## src/rtl/seg_digit_scanner.sv

```systemverilog
// rtl/seg_digit_scanner.sv - four-digit 7-segment scanner with double-buffered message and per-slot blanking
module seg_digit_scanner #(
  parameter int DIGIT_CYCLES = 1000,
  parameter int BLANK_CYCLES = 4
) (
  input  logic        clk,
  input  logic        reset,
  input  logic [15:0] msg_in,
  input  logic        msg_valid,
  output logic        msg_ready,
  output logic [3:0]  char,
  output logic [3:0]  an,
  output logic        frame_start
);

  localparam int CNT_W = (DIGIT_CYCLES > 2) ? $clog2(DIGIT_CYCLES) : 1;
  localparam logic [CNT_W-1:0] CNT_LAST  = CNT_W'(DIGIT_CYCLES - 1);
  localparam logic [CNT_W-1:0] BLANK_END = CNT_W'(BLANK_CYCLES);

  logic [CNT_W-1:0] cnt_q, cnt_d;
  logic [1:0]       idx_q, idx_d;
  logic [15:0]      disp_q, disp_d;
  logic [15:0]      pend_q, pend_d;
  logic             pend_full_q, pend_full_d;
  logic             frame_start_q, frame_start_d;

  logic slot_end;
  logic wrap;

  // Next-state: slot counter, digit index walking 3..0, and frame-boundary promotion of the pending message
  always_comb begin
    cnt_d         = cnt_q + 1'b1;
    idx_d         = idx_q;
    disp_d        = disp_q;
    pend_d        = pend_q;
    pend_full_d   = pend_full_q;
    frame_start_d = 1'b0;

    slot_end = (cnt_q == CNT_LAST);
    wrap     = slot_end && (idx_q == 2'd0);

    if (slot_end) begin
      cnt_d = '0;
      idx_d = idx_q - 2'd1;
    end

    // Promotion only on the wrap edge keeps a frame from ever being torn
    if (wrap) begin
      frame_start_d = 1'b1;
      if (pend_full_q) begin
        disp_d      = pend_q;
        pend_full_d = 1'b0;
      end
    end

    // Acceptance and promotion are exclusive: accepting needs pend_full_q low
    if (msg_valid && !pend_full_q) begin
      pend_d      = msg_in;
      pend_full_d = 1'b1;
    end
  end

  // State registers with synchronous reset; reset discards scan position and any pending message
  always_ff @(posedge clk) begin
    if (reset) begin
      cnt_q         <= '0;
      idx_q         <= 2'd3;
      disp_q        <= 16'hCCCC;
      pend_q        <= 16'h0000;
      pend_full_q   <= 1'b0;
      frame_start_q <= 1'b0;
    end else begin
      cnt_q         <= cnt_d;
      idx_q         <= idx_d;
      disp_q        <= disp_d;
      pend_q        <= pend_d;
      pend_full_q   <= pend_full_d;
      frame_start_q <= frame_start_d;
    end
  end

  // Moore output decode from registered state only; anodes stay dark during the blank window
  always_comb begin
    msg_ready   = !pend_full_q;
    char        = disp_q[{idx_q, 2'b00} +: 4];
    frame_start = frame_start_q;
    if (cnt_q < BLANK_END) begin
      an = 4'b1111;
    end else begin
      an = ~(4'b0001 << idx_q);
    end
  end

endmodule

```

## config.mk

```make
export PLATFORM = ihp-sg13g2
export DESIGN_NAME = seg_digit_scanner
export DESIGN_NICKNAME = d
export VERILOG_FILES = /design/src/rtl/seg_digit_scanner.sv
export SDC_FILE = /design/constraint.sdc
export NUM_CORES = 1
export LEC_CHECK = 0
export BUFFER_PORTS_ARGS = -buffer_cell sg13g2_buf_2
export CAP_MARGIN = 5
export CORE_MARGIN = 18
export CORE_UTILIZATION = 55
export DETAILED_ROUTE_END_ITERATION = 8
export GPL_TIMING_DRIVEN = 0
export PLACE_DENSITY = 0.78
export SYNTH_ARGS = -nofsm -noshare
export SYNTH_HDL_FRONTEND = slang
export SYNTH_SLANG_ARGS = --single-unit
```

## constraint.sdc

```tcl
create_clock -name clk -period 1.3 [get_ports clk]
set_clock_uncertainty 0.1 [all_clocks]
set_input_delay 0.13 -clock clk [delete_from_list [all_inputs] [get_ports clk]]
set_output_delay 0.13 -clock clk [all_outputs]
set_load 0.01 [all_outputs]
```

==> impl_metrics.toml, run 1 <==
[critical_path]
cp_slowest_cell = "or4_1"
cp_max_fo = 8
worst_path_largest_cell_delay_ps = 220
rr_worst_depth = 9
reg2reg_from = "cnt_q[2]$_SDFF_PP0_"
crit_path_end_kind = "flip-flop"
critPathKind = "reg -> reg"
critPathTopFamily = "simple AND/OR/NAND/NOR gates"
reg2reg_slack_ps = -5
r2r-end = "disp_q[14]$_SDFFE_PP1P_"
crit_chain = "nand3_1 > buf_4 > or4_1 > buf_8 > buf_16 > buf_16 > buf_16 > o21ai_1 > nand3b_1"
cp_num_buf_inv = 5
cp.depth = 9
cp.required_ps = 1310
critPathArrivalTime_ps = 1310
cp_common_cell = "buf_16"
setup.worst_path.start_class = "flip-flop"

[synth]
ys_types = 27
synth-simple-area-share = 0.2093
avgSynthCellArea_um2 = 18.23
syn_area_mm2 = 0.004066
synth_compound_area_frac = 0.09951
muxShareOfSynthArea = 0.03748
yosysSeqAreaShare = 0.5542
synth_warnings = 1
synthCells = 223
synth-seq-cells = 46
synth_comb_area_leader = "simple AND/OR/NAND/NOR gates"
yosys.area_share.xor_xnor = 0.03213

[sta]
worst_slack_ps = -5.289
worst_pin_slew_ps = 198.3
timing.fmax_mhz = 766.1
slew_viol_final = 0
rsz0062_at_grt = "yes"
setup_viol = 1
slew_headroom = 0.9209
tns_ps = -5.289
fin_crit_sh = 1.004
hold_viol_final = 0
drv_fanout = 0
min_period_ps = 1305

[pwr]
p_per_area_mw_per_mm2 = 482.0
vdd_ir_drop_max_mv = 3.477
leakagePower_nw = 140.3
p_total_mw = 2.630

[global_route]
grt_pass1_wl_um = 11460
grt_util_all_layers = 0.07141
overflow = 0
grt_pass1_vias = 1894
antenna_found_initial = 0
grt_start_max_net_pins = 9

[final_layout]
drive_gt1_frac = 0.1972
fillCellCount = 305
layout_commonest_cell = "tiehi"
final_cell_count_no_fill = 355
final_cell_mix = "tiehi (46), dfrbpq_1 (38), nand2_1 (35)"
fin_nets = 374
area_growth_pct = 34.23
postLayoutCoreUtil = 0.7681
diodes = 0

[clock_tree]
root_buffer = "buf_4"
cts_made_buffers = 9
cts_tree = "done"
cts.clk_slew.worst_paths_ps = 50
htreeDepth = 3
clockBufferDepth = 2
clock_latency_ps = 230
clock_sinks = 46

[routing]
wire_per_inst_um = 20.90
viasPerCell = 5.318
drc_errors = 0
num_vias = 1888
ant_nets = 0
drtPass1Iterations = 4
wl_um = 7420
drt_first_iter_violations = 114

[placed_design]
pre_cts_ws_ps = -332.4
hpwl_um = 5116
placement.io_buffers = 27
place.gp.congestion = 0.5029
numPlacedInstances = 309

[die]
initial_core_util = 0.5723
tapCellCount = 0
die_y_um = 122.0
fp.coreArea_mm2 = 0.007105
die_x_um = 122.0
dieArea_mm2 = 0.01488
core.rowCount = 22
ioPinCount = 29

[status]
violations = "negative setup slack"
status = "finished with violations"

[min_path]
holdPathStages = 3
hold_path.startpoint = "msg_valid"
hold_path.class = "in -> reg"
hold_end = "pend_full_q$_SDFFE_PP0P_"

[job]
maxCapViolations = 0
cell families (layout without fill, tap and decap cells):
group                  after synthesis  in the layout
AO/OA/AOI/OAI                       44             44
multiplexers                         4              4
buffers and inverters               23            110
XOR/XNOR                             9              9
flip-flops                          46             46
AND/OR/NAND/NOR                     96             96
other                                1             46
Yosys cell counts:
cell type  instances  area (µm²)
nand2b_2           1       14.52
nand3b_1          11       139.7
or2_1              1       9.072
inv_1              6       32.66
buf_16             1       45.36
o21ai_1           18       163.3
nor4_1             3       32.66
nand3_1           21       190.5
or4_1              1       14.52
buf_2              2       18.14
tiehi              1       7.258
buf_1              7       50.80
mux4_1             4       152.4
a21oi_1           25       226.8
a221oi_1           1       14.52
dfrbpq_1          46        2253
xor2_1             2       29.03
and2_1             1       9.072
nor4_2             1       21.77
xnor2_1            7       101.6
nor2_1            14       101.6
nand2_2            1       10.89
buf_4              5       72.58
nand4_1            1       10.89
nand2_1           37       268.5
buf_8              2       47.17
nor3_1             3       27.22
per-layer routing:
layer,vias up,part of all wire,global-route usage,routed length (µm)
Metal5,-,0,0,0
Metal4,0,0.031,0.003215,232
Metal3,33,0.41,0.1047,3058
Metal2,828,0.56,0.1881,4129
Metal1,1027,-,-,-
metrics by stage:
step | cell area (µm²) | hold slack, ps
2_1_floorplan | 4393 | 135.8
3_3_place_gp | 4638 | 187.4
3_5_place_dp | 4739 | 189.5
4_1_cts | 5305 | 9.150
5_1_grt | 5458 | 21.19
6_report | 5458 | 37.67
how the worst max path moves through the flow:
stage / from / to / slack [ps]
floorplan: cnt_q[2]$_SDFF_PP0_ / disp_q[10]$_SDFFE_PP1P_ / 140
global placement: cnt_q[2]$_SDFF_PP0_ / disp_q[14]$_SDFFE_PP1P_ / 40
detailed placement: cnt_q[0]$_SDFF_PP0_ / disp_q[14]$_SDFFE_PP1P_ / -330
CTS: idx_q[0]$_SDFFE_PP1P_ / disp_q[13]$_SDFFE_PP0P_ / 2
global route: cnt_q[2]$_SDFF_PP0_ / idx_q[1]$_SDFFE_PP1P_ / -60
finish: cnt_q[2]$_SDFF_PP0_ / disp_q[14]$_SDFFE_PP1P_ / -5
worst min-delay path: stages:
cell and delay (ps):
buf_2 60, inv_1 50, a221oi_1 80
state kept, by name, indices dropped and copies added, names as in the netlist:
signal / count
frame_start: 1
idx_q: 2
pend_full_q: 1
disp_q: 16
cnt_q: 10
pend_q: 16
final cells by class:
class / count / area, µm² / area share
Inverter: 6 / 32.66 / 0.005984
Sequential cell: 46 / 2268 / 0.4156
Clock buffer: 9 / 130.6 / 0.02394
Timing Repair Buffer: 76 / 872.7 / 0.1599
Multi-Input combinational cell: 153 / 1560 / 0.2859
Clock inverter: 2 / 10.89 / 0.001995
Tie cell: 46 / 333.8 / 0.06117
Buffer: 17 / 248.6 / 0.04555
timing repair:
item	in CTS	in global routing
hold buffers	16	0
pin swaps	11	17
setup buffers	12	7
gates cloned	0	0
endpoints found under the hold margin	16	0
gates resized for setup	23	10
endpoints found under the setup margin	33	33
where the power goes:
part	internal [mW]	switching (mW)
clock	0.259	0.302
combinational	0.0729	0.0748
sequential	1.91	0.0122
Note: power is estimated with default switching activity, not from simulation.
==> inputs of run 2 (changes only) <==
- CORE_ASPECT_RATIO: unset -> 1.4
==> run 2 against run 1 <==
  * The run still ends with negative setup slack unresolved
  * Flip-flop and latch count stayed put
  * Non-clock buffer count increased by 5
  * Critical path depth unchanged
  * Via count rose by 2.6%
  * First-iteration DRC count rose by 24%
  * Largest power group unchanged
==> impl_metrics.toml, run 2 (synthesis gave the netlist of run 1 again) <==
[critical_path]
r2r-end = "disp_q[14]$_SDFFE_PP1P_"
reg2reg_from = "cnt_q[8]$_SDFF_PP0_"
critPathCapture = "disp_q[14]$_SDFFE_PP1P_"
setup.worst_path.start_class = "flip-flop"
critPathArrivalTime_ps = 1320
crit_path_end_kind = "flip-flop"
critPathKind = "reg -> reg"
rr_worst_depth = 9
cp_max_fo = 8
cp.required_ps = 1300
reg2reg_slack_ps = -20
crit_start = "cnt_q[8]$_SDFF_PP0_"

[placed_design]
placement.io_buffers = 27
hpwl_um = 5279
place.gp.congestion = 0.4945

[global_route]
grt_util_all_layers = 0.06999
overflow = 0
grt_pass1_wl_um = 11740
antenna_found_initial = 0
grt_start_max_net_pins = 9
grt_pass1_vias = 2003

[sta]
rsz0062_at_grt = "yes"
fin_crit_sh = 1.012
hold-worst-slack_ps = 19.38
slew_headroom = 0.9038
setup_viol = 3
slew_viol_final = 0
hold_viol_final = 0
timing.fmax_mhz = 759.8
min_period_ps = 1316
worst_slack_ps = -16.12
worst_pin_slew_ps = 241.2
drv_fanout = 0

[final_layout]
fin_nets = 379
diodes = 0
final_cell_mix = "tiehi (46), dfrbpq_1 (37), buf_1 (36)"
layout_commonest_cell = "tiehi"
fillCellCount = 309
area_growth_pct = 34.54
top_regs = "disp_q x16, pend_q x16, cnt_q x10"
drive_gt1_frac = 0.2000

[clock_tree]
htreeDepth = 3
clock_sinks = 46
clockBufferDepth = 2
cts_tree = "done"
cts.clk_slew.worst_paths_ps = 50
clock_latency_ps = 230
root_buffer = "buf_4"
cts_made_buffers = 9

[die]
dieArea_mm2 = 0.01497
die_y_um = 137.7
ioPinCount = 29
core.rowCount = 26
die_x_um = 108.7
fp.coreArea_mm2 = 0.007076
tapCellCount = 0
initial_core_util = 0.5746

[pwr]
p_total_mw = 2.626
leakagePower_nw = 133.7
p_per_area_mw_per_mm2 = 480.0
vdd_ir_drop_max_mv = 6.754

[routing]
drt_first_iter_violations = 141
ant_nets = 0
wl_um = 7530
drc_errors = 0
drtPass1Iterations = 4
wire_per_inst_um = 20.92
viasPerCell = 5.383
num_vias = 1938

[job]
maxCapViolations = 0

[min_path]
holdPathStages = 3
hold_path.class = "in -> reg"

[status]
status = "finished with violations"
violations = "negative setup slack"
run 2: cell type report:
cell class                      instances  area [µm²]  share of cell area
Sequential cell                        46        2270              0.4149
Timing Repair Buffer                   82       905.4              0.1655
Clock inverter                          2       10.89            0.001990
Clock buffer                            9       130.6             0.02388
Tie cell                               46       333.8             0.06103
Multi-Input combinational cell        153        1562              0.2856
Inverter                                6       32.66            0.005970
Buffer                                 16       225.0             0.04113
run 2: worst max-delay path: stages (launching register included):
cell and delay, ps:
dfrbpq_2 210, nand3_1 100, buf_1 90, or4_1 180
buf_8 90, buf_16 70, buf_16 70, buf_16 70
o21ai_1 110, nand3b_1 100
run 2: worst min path at each step:
stage               slack [ps]               startpoint                       end
floorplan                  140                msg_in[0]    pend_q[0]$_SDFFE_PP0P_
global placement           190   pend_q[8]$_SDFFE_PP0P_    pend_q[8]$_SDFFE_PP0P_
detailed placement         190  pend_q[14]$_SDFFE_PP0P_   pend_q[14]$_SDFFE_PP0P_
CTS                          6                msg_valid  pend_full_q$_SDFFE_PP0P_
global route                20                msg_valid  pend_full_q$_SDFFE_PP0P_
finish                      20                msg_valid  pend_full_q$_SDFFE_PP0P_
run 2: what timing repair did:
action | in CTS | in global routing
gates cloned | 0 | 0
setup buffers | 14 | 12
hold buffers | 16 | 0
pin swaps | 12 | 25
gates resized for setup | 24 | 9
setup endpoints to repair | 32 | 25
hold endpoints to repair | 16 | 0
run 2: power breakdown:
group / internal, mW / total (mW) / switching [mW]
combinational: 0.0720 / 0.147 / 0.0746
sequential: 1.91 / 1.92 / 0.0117
clock: 0.259 / 0.558 / 0.299
run 2: stage by stage:
step	setup WS, ps	setup TNS (ps)	cell area, µm²	std cells	utilization
after global routing	-77.07	-932.9	5470	360	0.7731
after CTS	8.924	0	5305	349	0.7497
after detailed placement	-338.9	-5411	4739	309	0.6697
after floorplan	140.9	0	4393	268	-
after global placement	43.17	0	4638	295	0.6554
final	-16.12	-29.38	5470	360	0.7731
run 2: layer usage:
layer	global-route usage	wire length, µm	vias to the layer above
Metal1	-	-	1033
Metal2	0.2079	4616	866
Metal3	0.08671	2656	39
Metal4	0.002222	256	0
Metal5	0	0	-
